===== config.mk =====
export PLATFORM = ihp-sg13g2
export DESIGN_NAME = acc_dispatcher_mq
export DESIGN_NICKNAME = d
export VERILOG_FILES = /design/src/rtl/acc_dispatcher_mq.sv
export SDC_FILE = /design/constraint.sdc
export NUM_CORES = 1
export LEC_CHECK = 0
export BUFFER_PORTS_ARGS = -buffer_cell sg13g2_buf_1
export CORE_MARGIN = 20
export CORE_UTILIZATION = 61
export DETAILED_ROUTE_END_ITERATION = 7
export GPL_TIMING_DRIVEN = 1
export MAX_ROUTING_LAYER = Metal4
export PLACE_DENSITY = 0.95
export SYNTH_ARGS = -nofsm -noshare
export SYNTH_HDL_FRONTEND = slang
export SYNTH_SLANG_ARGS = --single-unit

===== constraint.sdc =====
create_clock -name clk_i -period 3.28 [get_ports clk_i]
set_input_delay 0.164 -clock clk_i [delete_from_list [all_inputs] [get_ports clk_i]]
set_output_delay 0.164 -clock clk_i [all_outputs]
set_load 0.1 [all_outputs]

===== src/rtl/acc_dispatcher_mq.sv =====
// Commit-aware accelerator dispatcher: issued instructions wait in a circular queue
// until the commit stage releases their transaction ID, then go to the accelerator.
module acc_dispatcher_mq #(
  parameter int unsigned Depth          = 4,
  parameter int unsigned NrCommitPorts  = 2,
  parameter int unsigned MaxOutstanding = 8,
  parameter int unsigned TransIdBits    = 3,
  parameter int unsigned XLEN           = 64,
  localparam int unsigned PtrW          = $clog2(Depth),
  localparam int unsigned CntW          = $clog2(MaxOutstanding + 1)
) (
  input  logic                                 clk_i,
  input  logic                                 rst_ni,
  input  logic                                 flush_i,
  input  logic                                 acc_cons_en_i,
  input  logic                                 issue_valid_i,
  output logic                                 issue_ready_o,
  input  logic [31:0]                          issue_insn_i,
  input  logic [XLEN-1:0]                      issue_rs1_i,
  input  logic [XLEN-1:0]                      issue_rs2_i,
  input  logic [TransIdBits-1:0]               issue_trans_id_i,
  input  logic                                 issue_is_load_i,
  input  logic                                 issue_is_store_i,
  input  logic [NrCommitPorts-1:0]             commit_i,
  input  logic [NrCommitPorts*TransIdBits-1:0] commit_trans_id_i,
  input  logic                                 no_st_pending_i,
  output logic                                 acc_req_valid_o,
  input  logic                                 acc_req_ready_i,
  output logic [31:0]                          acc_req_insn_o,
  output logic [XLEN-1:0]                      acc_req_rs1_o,
  output logic [XLEN-1:0]                      acc_req_rs2_o,
  output logic [TransIdBits-1:0]               acc_req_trans_id_o,
  output logic                                 acc_req_store_pending_o,
  input  logic                                 acc_resp_valid_i,
  output logic                                 acc_resp_ready_o,
  input  logic [TransIdBits-1:0]               acc_resp_trans_id_i,
  input  logic [XLEN-1:0]                      acc_resp_result_i,
  input  logic                                 acc_resp_error_i,
  output logic                                 wb_valid_o,
  output logic [TransIdBits-1:0]               wb_trans_id_o,
  output logic [XLEN-1:0]                      wb_result_o,
  output logic                                 wb_ex_valid_o,
  output logic                                 ld_disp_o,
  output logic                                 st_disp_o,
  output logic [CntW-1:0]                      outstanding_o,
  output logic                                 empty_o
);

  typedef struct packed {
    logic [31:0]            insn;
    logic [XLEN-1:0]        rs1;
    logic [XLEN-1:0]        rs2;
    logic [TransIdBits-1:0] trans_id;
    logic                   is_load;
    logic                   is_store;
  } entry_t;

  entry_t                 mem_q [Depth];
  logic [TransIdBits-1:0] ids   [Depth];
  logic [Depth-1:0]       valid_q, valid_d, cmt_q, cmt_d;
  logic [PtrW:0]          head_q, head_d, tail_q, tail_d, kept_cnt;
  logic [PtrW-1:0]        head_idx, tail_idx;
  logic [CntW-1:0]        outst_q, outst_d;
  logic                   full, enq, req_hs;
  entry_t                 head_e, issue_e;

  assign head_idx = head_q[PtrW-1:0];
  assign tail_idx = tail_q[PtrW-1:0];
  // Extra pointer MSB differs only when the tail has lapped the head.
  assign full     = (head_q[PtrW] != tail_q[PtrW]) && (head_idx == tail_idx);
  assign enq      = issue_valid_i && !full;
  assign head_e   = mem_q[head_idx];
  assign issue_e  = '{insn: issue_insn_i, rs1: issue_rs1_i, rs2: issue_rs2_i,
                      trans_id: issue_trans_id_i, is_load: issue_is_load_i,
                      is_store: issue_is_store_i};

  assign issue_ready_o      = !full;
  assign empty_o            = (head_q == tail_q);
  assign acc_req_valid_o    = valid_q[head_idx] && cmt_q[head_idx] &&
                              (outst_q < CntW'(MaxOutstanding));
  assign req_hs             = acc_req_valid_o && acc_req_ready_i;
  assign acc_req_insn_o     = head_e.insn;
  assign acc_req_rs1_o      = head_e.rs1;
  assign acc_req_rs2_o      = head_e.rs2;
  assign acc_req_trans_id_o = head_e.trans_id;
  assign ld_disp_o          = req_hs && head_e.is_load;
  assign st_disp_o          = req_hs && head_e.is_store;
  assign outstanding_o      = outst_q;

  assign acc_req_store_pending_o = !no_st_pending_i && acc_cons_en_i;
  assign acc_resp_ready_o        = 1'b1;
  assign wb_valid_o              = acc_resp_valid_i;
  assign wb_trans_id_o           = acc_resp_trans_id_i;
  assign wb_result_o             = acc_resp_result_i;
  assign wb_ex_valid_o           = acc_resp_error_i;

  // The slot being written this cycle is matched on the incoming ID.
  always_comb begin
    for (int e = 0; e < int'(Depth); e++) begin
      ids[e] = (enq && (PtrW'(e) == tail_idx)) ? issue_trans_id_i : mem_q[e].trans_id;
    end
  end

  always_comb begin
    // NOTE: every variable written here gets a default first, so no latches are inferred.
    valid_d  = valid_q;
    cmt_d    = cmt_q;
    head_d   = head_q + (PtrW+1)'(req_hs);
    tail_d   = tail_q + (PtrW+1)'(enq);
    kept_cnt = '0;
    if (enq) begin
      valid_d[tail_idx] = 1'b1;
      cmt_d[tail_idx]   = 1'b0;
    end
    for (int p = 0; p < int'(NrCommitPorts); p++) begin
      for (int e = 0; e < int'(Depth); e++) begin
        if (commit_i[p] && valid_d[e] && !cmt_d[e] &&
            (ids[e] == commit_trans_id_i[p*TransIdBits +: TransIdBits])) begin
          cmt_d[e] = 1'b1;
        end
      end
    end
    if (req_hs) begin
      valid_d[head_idx] = 1'b0;
      cmt_d[head_idx]   = 1'b0;
    end
    // Committed entries are a contiguous run from the head, so their count locates the new tail.
    if (flush_i) begin
      valid_d = valid_d & cmt_d;
      for (int e = 0; e < int'(Depth); e++) begin
        kept_cnt = kept_cnt + (PtrW+1)'(valid_d[e]);
      end
      tail_d = head_d + kept_cnt;
    end
  end

  always_comb begin
    outst_d = outst_q;
    if (req_hs && !acc_resp_valid_i) begin
      outst_d = outst_q + CntW'(1);
    end else if (!req_hs && acc_resp_valid_i) begin
      outst_d = outst_q - CntW'(1);
    end
  end

  // NOTE: sequential state uses non-blocking assignments so every flop samples pre-edge values.
  always_ff @(posedge clk_i or negedge rst_ni) begin
    if (!rst_ni) begin
      valid_q <= '0;
      cmt_q   <= '0;
      head_q  <= '0;
      tail_q  <= '0;
      outst_q <= '0;
    end else begin
      valid_q <= valid_d;
      cmt_q   <= cmt_d;
      head_q  <= head_d;
      tail_q  <= tail_d;
      outst_q <= outst_d;
    end
  end

  // NOTE: the payload array has no reset; the valid bits alone qualify its contents.
  always_ff @(posedge clk_i) begin
    if (enq) begin
      mem_q[tail_idx] <= issue_e;
    end
  end

  a_no_lost_issue: assert property (@(posedge clk_i) disable iff (!rst_ni)
    !(issue_valid_i && !issue_ready_o));
  a_no_spurious_resp: assert property (@(posedge clk_i) disable iff (!rst_ni)
    acc_resp_valid_i |-> (outst_q != '0));
  a_ld_st_exclusive: assert property (@(posedge clk_i) disable iff (!rst_ni)
    issue_valid_i |-> !(issue_is_load_i && issue_is_store_i));

endmodule


* After elaboration in Yosys (flattened, before gate mapping)
Memories as Yosys holds them, arrays and structs flattened.
Cells that the tools add are included.
** Operators by class
- Multiplexer cells :: 30
- Order comparisons :: 5
- Bitwise logic cells :: 7
- Equality and inequality tests :: 14
- Reduce and logical (&&, ||, !) cells :: 54
- $add $sub $neg :: 8
** Operator list (number)
- 1-bit logical AND :: 40
- 4-bit two-way mux :: 7
- 3-bit == test :: 9
- 4-bit AND :: 4
- 3-bit two-way mux :: 5
- 1-bit two-way mux :: 14
- 1-bit zero test :: 12
- 3-bit by 1-bit adder with 3-bit output :: 3
- 4-bit inverter :: 2
- 2-bit by 3-bit < comparator with 1-bit output, second input constant :: 2
- 4-bit by 1-bit adder with 4-bit output, second input constant :: 1
- 1-bit binary-select mux with 2-bit select :: 2
- 1-bit demux with 2-bit select :: 2
- 2-bit == test, first input constant :: 2
- 2-bit by 1-bit >= comparator with 1-bit output, second input constant :: 2
- 4-bit < comparator, second input constant :: 1
- 4-bit OR :: 1
- 4-bit by 1-bit subtractor with 4-bit output, second input constant :: 1
- 2-bit by 1-bit adder with 3-bit output :: 1
- 3-bit adder :: 1
- 1-bit by 1-bit adder with 2-bit output :: 1
- 1-bit by 2-bit == test with 1-bit output, first input constant :: 1
- 2-bit == test :: 1
- 2-bit zero test :: 1
- other kinds (2) :: 2
** Word-level totals
- Memories kept :: 1
- Input port bits :: 249
- Logic and storage cells :: 124
- Output and inout port bits :: 243
- Register bits after elaboration :: 18
- RAM bits :: 660
** Memory list
- mem_q :: depth 4, bits a word 165, rd ports 5, clocked after memory_dff 0, wr ports 1, line 58 : entry_t mem_q [Depth];

* Longest topological paths before layout
Gate-level depths: netlist (run 1).
- Depth after elaboration :: 23
- Gate-level depth with buffers :: 16
- Mapped depth without buffers :: 11

* Worst setup path before layout (run 1)
No wires, ideal clock.
- Path type :: register to register
- From :: reg head_q[1]
- To :: reg tail_q[2]
- Stages on the path, launching flop included :: 15
- Period minus slack after synthesis :: 2.092 ns
- Required time :: 3.161 ns
- Arrival time :: 1.973 ns
- Library setup time :: 0.119 ns
- Slack :: 1.188 ns
- Path through :: dfrbpq_1 > buf_2 > buf_8 > xor2_1 > nor3_2 > inv_1 > a221oi_1 > xor2_1 > nor2b_1 > a21o_1 > buf_2 > o21ai_1 > a221oi_1 > a22oi_1 > a21o_1
** Between the ends
- Word-level cells in the longest chain between the ends :: 21
- Elaborated cells between the ends (all ways) :: 87
** Ends and longest elaborated chain
- from (decl) :: line 61 : logic [PtrW:0] head_q, head_d, tail_q, tail_d, kept_cnt;
- from (signal assigned) :: line 151 : head_q <= '0;
- from (signal assigned) :: line 157 : head_q <= head_d;
- 2-bit == test (*) :: line 70 : assign full = (head_q[PtrW] != tail_q[PtrW]) && (head_idx == tail_idx);
- 1-bit logical AND (*) :: line 70
- 1-bit zero test (*)
- net issue_ready_o :: line 17 : output logic issue_ready_o,
- 1-bit logical AND (*) :: line 71 : assign enq = issue_valid_i && !full;
- 1-bit logical AND / 4-bit two-way mux (equally long branches) :: line 100, 111
- 3-bit two-way mux (tied with other cells) :: line 100 : ids[e] = (enq && (PtrW'(e) == tail_idx)) ? issue_trans_id_i : mem_q[e].trans_id;
- 3-bit == test / 1-bit logical AND (equally long branches) :: line 118, 117
- [... 7 more ...]
- 4-bit two-way mux :: line 123 : if (req_hs) begin
- 4-bit AND :: line 129 : valid_d = valid_d & cmt_d;
- 1-bit by 1-bit adder with 2-bit output :: line 131 : kept_cnt = kept_cnt + (PtrW+1)'(valid_d[e]);
- 2-bit by 1-bit adder with 3-bit output :: line 131
- 3-bit by 1-bit adder with 3-bit output :: line 131
- 3-bit adder :: line 133 : tail_d = head_d + kept_cnt;
- 3-bit two-way mux (*) :: line 128 : if (flush_i) begin
- net tail_d[2] :: line 61
- to (signal assigned) :: line 158 : tail_q <= tail_d;
- to (decl) :: line 61
Mark *: on every way through the listed nets, which the timed path passes. The rest lies on a longest branch. The select of a mux whose other input is x is not followed.
A chain may end at the register's enable or synchronous reset.

* Worst setup path after layout (run 1)
- From :: reg head_q[1]
- To :: out acc_req_rs2_o[9]
** Between the ends
- Word-level cells in the longest chain between the ends :: 1
** Ends and longest elaborated chain
- memory 4 x 165 bit
- to (decl) :: line 31 : output logic [XLEN-1:0] acc_req_rs2_o,
Every way passes these cells.

==> metrics.cfg, run 1 <==
[outcome]
status = finished with violations
violations = fanout limit

[synthesis]
synth_comb_area_leader = multiplexers
synth_top_cell_by_area = dfrbpq_1
ys.flop_type = dfrbpq_1
synth_xor_area_frac = 0.009319
synth_mux_area_frac = 0.3257
synth_compound_area_frac = 0.01362
seq_area_frac_synth = 0.5924
synth_cells = 2015
syn_area_um2 = 56070
synth.most_common_cell = dfrbpq_1
synth_area_leaders = dfrbpq_1 (59%), mux2_1 (21%), mux4_1 (11%)
synth.ff_latch_count = 678
synth_top_area_share = 0.5924
ys_warn_count = 1
synth.distinct_cells = 34
synth-simple-area-share = 0.02592
ys_top_cells_by_count = dfrbpq_1 (678), mux2_1 (658), buf_1 (216)
syn_area_per_cell_um2 = 27.83

[placed_design]
place_congestion = 0.7052
post-dp-hpwl_um = 85830
portBuffers = 354
placed_cells = 2974

[clock_network]
cts_tree = built
hold_buffers = 12
cts_setup_buffers = 0
cts_resized = 0
cts-root-buf = buf_16
clk_latency_ns = 0.34
htree_levels = 4
clockBufferDepth = 3
cts_sinks = 678
path_clk_slew_ns = 0.02
numCtsBuffers = 102

[floorplan]
core_um2 = 90450
dieArea_um2 = 117800
placementRows = 79
die_w_um = 343.2
io_pins = 492
tap-cell-count = 0
initial_core_util = 0.6200
die_y_um = 343.2

[detailed_routing]
first_pass_iters = 5
routedWlPerCell_um = 40.33
drt_iter0_drc = 1610
antenna_left = 0
metal3_wirelength_um = 50550
wl_um = 126100
dr_total_vias = 20850
drc = 0
wl_metal2_um = 69010
viasPerCell = 6.670
top_layer = Metal4
metal4_length_um = 6504

[worst_setup_path]
worstPathRequired_ns = 3.12
reg2regPathDepth = 10
path_class = reg2out
start_kind = flop
worstPathArrival_ns = 2.87
worstSetupEndpoint = acc_req_rs2_o[9]
endpoint_kind = output pin
crit_path_max_fanout = 8
rrSetupSlack_ns = 0.61
reg2reg_from = head_q[2]
r2r-end = tail_q[1]
cp-startpoint = head_q[1]

[final_layout]
syn_to_final_growth_pct = 22.63
drive_above_1_share = 0.03967
post-route-util = 0.7602
finish.net_count = 3365
num_antenna_cells = 0
fin_cells = 3126

[timing]
finalCriticalPeriod_ns = 3.032
finalHoldViolations = 0
setup_tns_ns = 0
drv_fanout = 1
relSlewSlack = 0.7753
fmax_mhz = 329.8
whs_ns = 0.05399
finClkSkew_ns = 0.009722
setup_viol = 0
min_period_over_period = 0.9245
rsz0062_at_grt = false
worst_slew_pin_slew_ns = 0.5635
maxSlewViolCount = 0

[grt]
grt_antenna_before_repair = 0
grt_usage = 0.1793
grt_overflow = 0
grt_pass1_wl_um = 176200
grt_max_degree = 17
grt_pass1_vias = 21470

[run]
drv_cap = 0

[hold_path]
holdCritPathClass = in2reg

==> worst min-delay path by stage <==
stage                     start                to  slack [ns]  cells after the start
2_1_floorplan            rst_ni          cmt_q[0]        0.26                      0
6_report        issue_rs2_i[60]      mem_q[1][65]        0.05                      2
3_3_place_gp   outstanding_o[2]  outstanding_o[2]        0.30                      1
4_1_cts        issue_insn_i[31]     mem_q[2][164]      0.0006                      2
3_5_place_dp       mem_q[2][57]      mem_q[2][57]        0.31                      1
5_1_grt         issue_rs1_i[46]     mem_q[1][115]      -0.002                      2
==> layer usage <==
| metal | vias to the layer above | GRT usage |
|---|---|---|
| Metal5 | - | - |
| Metal4 | 0 | 0.005440 |
| Metal2 | 10370 | 0.3384 |
| Metal1 | 9625 | - |
| Metal3 | 857 | 0.1909 |
==> critical path, cell delays in order (launching register included) <==
cell and delay, ns:
dfrbpq_1 0.26, buf_1 0.24, buf_1 0.32, buf_1 0.31, buf_1 0.32, buf_1 0.40, mux4_1 0.35, buf_1 0.32
==> flip-flops by register name, summed over array words and instances, names as in the netlist <==
register / flops
valid_q: 4
head_q: 3
cmt_q: 4
tail_q: 3
outstanding_o: 4
mem_q: 660
==> layout make-up <==
cell class | count | area (um2)
inverters | 21 | 114.3
multi-input cells | 1083 | 21000
fillers | 2921 | 21690
clock inverters | 1 | 7.258
flip-flops and latches | 678 | 33210
tie cells | 661 | 4797
clock buffers | 113 | 5126
repair buffers | 569 | 4498
==> logic make-up after synthesis <==
group	count (synthesis)
xor gates and xnor gates	36
other	1
and+or+nand+nor	153
buffers and inverters	253
AOI/OAI and AO/OA	70
DFF	678
muxes	824
==> metrics by stage <==
step / instance area [um2] / setup WS (ns)
after floorplan: 60860 / 1.188
after global placement: 63010 / 0.7573
after detailed placement: 63010 / 0.6843
after CTS: 68340 / 0.1825
after global routing: 68760 / 0.05662
final: 68760 / 0.2478
==> cells in the final DEF (no fill, tap or decap), drive strengths merged, types with 21 or more instances in the layout <==
master	instances
dfrbpq	678
tiehi	661
mux2	658
buf	644
mux4	166
dlygate4sd3	38
nor2	28
xnor2	27
a21oi	24
and2	22
inv	22
nand2	21
Power of run 1 is not shown: default switching activity piles up to over one toggle a cycle in this logic, so the estimate is an artifact.
==> run 2: changes to the inputs <==
CORE_UTILIZATION = 54   (was 61)
PLACE_DENSITY = 0.88   (was 0.95)
==> run 2 against run 1 <==
Against the previous run: the run still ends with fanout limit unresolved; fmax up 4.5%; critical path depth stayed put; worst hold slack worse by 0.0018 ns; clock skew about the same; flip-flop and latch count unchanged; global-route usage shrank 2.8 points.
==> metrics.cfg, run 2 (synthesis results as in run 1) <==
[worst_setup_path]
reg2regPathDepth = 13  ; was 10
endpoint_kind = output pin  ; unchanged
worstPathArrival_ns = 2.74  ; was 2.87 ns
worstPathRequired_ns = 3.12  ; about the same
path_class = reg2out  ; unchanged
crit_path_max_fanout = 8  ; unchanged
start_kind = flop  ; unchanged

[final_layout]
num_antenna_cells = 0  ; unchanged
post-route-util = 0.6728  ; was 0.7602
design_area_um2 = 68800  ; was 68760 um2
fillerInstances = 4109  ; was 2921
drive_above_1_share = 0.03807  ; was 0.03967
regMostFlops = mem_q  ; unchanged
seq_area_um2 = 33210  ; unchanged
largest_reg_flops = 660  ; unchanged
syn_to_final_growth_pct = 22.71  ; was 22.63%
multi_input_area_um2 = 21000  ; unchanged
final_common_cell = dfrbpq_1  ; unchanged
layout_common_cells = dfrbpq_1 (678), tiehi (661), mux2_1 (658)  ; unchanged
finish.net_count = 3365  ; unchanged

[clock_network]
cts_setup_buffers = 0  ; unchanged
clockBufferDepth = 3  ; unchanged
hold_buffers = 44  ; was 12
cts_sinks = 678  ; unchanged
numCtsBuffers = 102  ; unchanged
cts-root-buf = buf_16  ; unchanged
cts_resized = 0  ; unchanged
cts_tree = built  ; unchanged
clk_latency_ns = 0.34  ; about the same
path_clk_slew_ns = 0.03  ; was 0.02 ns
htree_levels = 4  ; unchanged

[detailed_routing]
drc = 0  ; unchanged
antenna_left = 0  ; unchanged
first_pass_iters = 5  ; unchanged
metal3_wirelength_um = 50730  ; was 50550 um
wl_um = 112300  ; was 126100 um
wl_metal2_um = 59280  ; was 69010 um
viasPerCell = 6.111  ; was 6.670
dr_total_vias = 19100  ; was 20850
metal4_length_um = 2320  ; was 6504 um
drt_iter0_drc = 1138  ; was 1610
routedWlPerCell_um = 35.93  ; was 40.33 um

[outcome]
violations = fanout limit  ; unchanged
status = finished with violations  ; unchanged

[grt]
grt_max_degree = 17  ; unchanged
grt_pass1_wl_um = 168100  ; was 176200 um
grt_usage = 0.1512  ; was 0.1793
grt_antenna_before_repair = 0  ; unchanged
grt_overflow = 0  ; unchanged
grt_pass1_vias = 21120  ; was 21470

[timing]
min_period_over_period = 0.8850  ; was 0.9245
rsz0062_at_grt = false  ; unchanged
maxSlewViolCount = 0  ; unchanged
finalCriticalPeriod_ns = 2.903  ; was 3.032 ns
drv_fanout = 1  ; unchanged
finalHoldViolations = 0  ; unchanged
setup_tns_ns = 0  ; unchanged
worst_slew_pin_slew_ns = 0.5306  ; was 0.5635 ns
finClkSkew_ns = 0.01006  ; was 0.009722 ns
relSlewSlack = 0.7884  ; was 0.7753
setup_viol = 0  ; unchanged
fmax_mhz = 344.5  ; was 329.8 MHz

[floorplan]
placementRows = 84  ; was 79
io_pins = 492  ; unchanged
dieArea_um2 = 131200  ; was 117800 um2
core_um2 = 102300  ; was 90450 um2
initial_core_util = 0.5483  ; was 0.6200
die_w_um = 362.2  ; was 343.2 um
die_y_um = 362.2  ; was 343.2 um
tap-cell-count = 0  ; unchanged

[hold_path]
holdCritPathClass = in2reg  ; unchanged
whs_path_depth = 2  ; unchanged

[run]
drv_cap = 0  ; unchanged

[placed_design]
place_congestion = 0.7227  ; was 0.7052
post-dp-hpwl_um = 84690  ; was 85830 um
portBuffers = 354  ; unchanged
placed_cell_area_um2 = 62940  ; was 63010 um2

[run 2: path summary, 6_finish.rpt]
kind	slack [ns]	startpoint	to
min in group asynchronous	0.19	rst_ni	cmt_q[1]
worst min-delay path	0.05	issue_rs1_i[27]	mem_q[2][96]
max in group asynchronous	2.86	rst_ni	outstanding_o[1]
worst min register to register	0.31	mem_q[2][1]	mem_q[2][1]
worst max register to register	0.60	head_q[0]	tail_q[2]
worst max-delay path	0.38	head_q[1]	acc_req_rs2_o[7]
[run 2: per-stage QoR]
step | setup WS (ns) | hold WS, ns | cells
after floorplan | 1.188 | 0.2610 | 2675
after global placement | 0.7755 | 0.2987 | 2967
after detailed placement | 0.7098 | 0.3095 | 2967
after CTS | 0.3026 | 0.000009243 | 3125
after global routing | 0.1356 | 0.0008681 | 3126
final | 0.3773 | 0.05221 | 3126
[run 2: routing by layer]
layer   GRT usage  share of wire
Metal5          -              0
Metal4   0.001219          0.021
Metal3     0.1775           0.45
Metal2     0.2682           0.53
[run 2: cell type report]
type | instances | share of cell area
clock inverters | 1 | 0.0001055
tie cells | 661 | 0.06972
multi-input cells | 1083 | 0.3053
clock buffers | 113 | 0.07450
repair buffers | 569 | 0.06601
inverters | 21 | 0.001661
flip-flops and latches | 678 | 0.4827
[run 2: critical path: stages, from the launching register on]
cell      delay, ns
dfrbpq_1       0.24
buf_1          0.19
buf_1          0.26
buf_1          0.33
buf_1          0.30
buf_1          0.42
mux4_1         0.34
buf_1          0.30
Power of run 2 is left out for the same reason.
==> run 3: changes to the inputs <==
CAP_MARGIN = 20   (was not set)
CORE_ASPECT_RATIO = 0.75   (was not set)
==> run 3 against run 2 <==
Against the previous run: the run still ends with fanout limit unresolved; non-clock buffer count down 25; final cell count down 0.80%; clock skew up 0.0012 ns; setup slack worse by 0.15 ns; worst hold slack better by 0.0070 ns; critical path depth unchanged; global-route usage down 0.49 points; fmax down 5.0%.
==> metrics.cfg, run 3 (synthesis results as in run 1) <==
[worst_setup_path]
r2r-end = tail_q[1]  ; was tail_q[2]
cp.depth = 7  ; unchanged
reg2reg_from = head_q[1]  ; was head_q[0]
endpoint_kind = output pin  ; unchanged
rrSetupSlack_ns = 0.58  ; was 0.60 ns
crit_path_max_fanout = 8  ; unchanged
path_class = reg2out  ; unchanged
worstPathArrival_ns = 2.89  ; was 2.74 ns
critPathTopFamily = buffers and inverters  ; unchanged
cp_cell_sequence = buf_1 > buf_1 > buf_1 > buf_1 > buf_1 > mux4_1 > buf_1  ; unchanged
start_kind = flop  ; unchanged
cpMaxStageDelayCell = buf_1  ; unchanged
worstPathRequired_ns = 3.12  ; about the same
max_stage_delay_ns = 0.38  ; was 0.42 ns
reg2regPathDepth = 13  ; unchanged
crit_top_cell = buf_1  ; unchanged
cp_num_buf_inv = 6  ; unchanged

[hold_path]
worstHoldStart = issue_rs2_i[0]  ; was issue_rs1_i[27]
whs_path_depth = 2  ; unchanged
min_to = mem_q[0][5]  ; was mem_q[2][96]
holdCritPathClass = in2reg  ; unchanged

[detailed_routing]
viasPerCell = 6.169  ; was 6.111
drt_iter0_drc = 963  ; was 1138
metal4_length_um = 2299  ; was 2320 um
dr_total_vias = 19130  ; was 19100
drc = 0  ; unchanged
wl_um = 109800  ; was 112300 um
antenna_left = 0  ; unchanged
metal3_wirelength_um = 45370  ; was 50730 um
wl_metal2_um = 62130  ; was 59280 um
routedWlPerCell_um = 35.41  ; was 35.93 um
first_pass_iters = 5  ; unchanged

[clock_network]
clockBufferDepth = 3  ; unchanged
path_clk_slew_ns = 0.03  ; about the same
clk_latency_ns = 0.34  ; about the same
cts-root-buf = buf_16  ; unchanged
cts_setup_buffers = 0  ; unchanged
cts_resized = 0  ; unchanged
cts_tree = built  ; unchanged
htree_levels = 4  ; unchanged
numCtsBuffers = 102  ; unchanged
cts_sinks = 678  ; unchanged

[final_layout]
layout_common_cells = dfrbpq_1 (678), tiehi (661), mux2_1 (658)  ; unchanged
num_antenna_cells = 0  ; unchanged
regMostFlops = mem_q  ; unchanged
final_common_cell = dfrbpq_1  ; unchanged
syn_to_final_growth_pct = 22.02  ; was 22.71%
largest_reg_flops = 660  ; unchanged
finish.net_count = 3340  ; was 3365
drive_above_1_share = 0.03902  ; was 0.03807

[floorplan]
placementRows = 73  ; was 84
initial_core_util = 0.5470  ; was 0.5483
io_pins = 492  ; unchanged
die_y_um = 319.1  ; was 362.2 um
core_um2 = 102500  ; was 102300 um2
die_w_um = 412.1  ; was 362.2 um
dieArea_um2 = 131500  ; was 131200 um2
tap-cell-count = 0  ; unchanged

[grt]
grt_antenna_before_repair = 0  ; unchanged
grt_pass1_wl_um = 165500  ; was 168100 um
grt_max_degree = 17  ; unchanged
grt_overflow = 0  ; unchanged
grt_usage = 0.1464  ; was 0.1512
grt_pass1_vias = 20980  ; was 21120

[outcome]
violations = fanout limit  ; unchanged
status = finished with violations  ; unchanged

[placed_design]
portBuffers = 354  ; unchanged
post-dp-hpwl_um = 82490  ; was 84690 um
place_congestion = 0.6488  ; was 0.7227

[timing]
finClkSkew_ns = 0.01123  ; was 0.01006 ns
finalHoldViolations = 0  ; unchanged
worst_slew_pin_slew_ns = 0.4881  ; was 0.5306 ns
finalCriticalPeriod_ns = 3.055  ; was 2.903 ns
setup_viol = 0  ; unchanged
maxSlewViolCount = 0  ; unchanged
min_period_over_period = 0.9314  ; was 0.8850
rsz0062_at_grt = false  ; unchanged
setup_tns_ns = 0  ; unchanged
fmax_mhz = 327.3  ; was 344.5 MHz
drv_fanout = 1  ; unchanged
relSlewSlack = 0.8053  ; was 0.7884

[run]
drv_cap = 0  ; unchanged

## run 3: cell types whose count changed in the layout (fill, tap and decap cells not counted), sizes merged
cell and delta:
buf -2, dlygate4sd3 -23
## run 3: worst max-delay path by stage
| stage | start | slack (ns) | end |
|---|---|---|---|
| detailed placement | head_q[1] | 0.61 | acc_req_rs2_o[58] |
| CTS | head_q[1] | 0.17 | acc_req_rs1_o[0] |
| floorplan | head_q[1] | 1.19 | tail_q[2] |
| global route | head_q[1] | 0.02 | acc_req_rs1_o[0] |
| global placement | head_q[1] | 0.70 | acc_req_rs2_o[58] |
| finish | head_q[0] | 0.22 | acc_req_rs2_o[53] |
## run 3: layout make-up
class	count	area, um2
Clock buffer	113	5126
Sequential cell	678	33210
Clock inverter	1	7.258
Timing Repair Buffer	544	4155
Inverter	21	114.3
Multi-Input combinational cell	1083	21000
Tie cell	661	4797
Fill cell	4148	34100
## run 3: through the flow
step	cells	instance area (um2)	hold WS [ns]	worst slack [ns]	utilization
floorplan	2675	60860	0.2610	1.188	-
global placement	2965	62930	0.2962	0.6991	0.6138
detailed placement	2965	62930	0.3093	0.6138	0.6138
CTS	3101	68420	0.00004771	0.1663	0.6674
global route	3101	68420	0.0009033	0.01730	0.6674
finish	3101	68420	0.05920	0.2249	0.6674
## run 3: per-layer routing
| layer | vias to the layer above | GRT usage | part of all wire |
|---|---|---|---|
| Metal1 | 9574 | - | - |
| Metal4 | 0 | 0.001433 | 0.021 |
| Metal2 | 9164 | 0.2766 | 0.57 |
| Metal3 | 392 | 0.1581 | 0.41 |
| Metal5 | - | - | 0 |
## run 3: timing repair
action,CTS,global route
hold buffers,22,0
endpoints found under the setup margin,0,0
hold endpoints to repair,35,0
Power of run 3 is left out for the same reason.
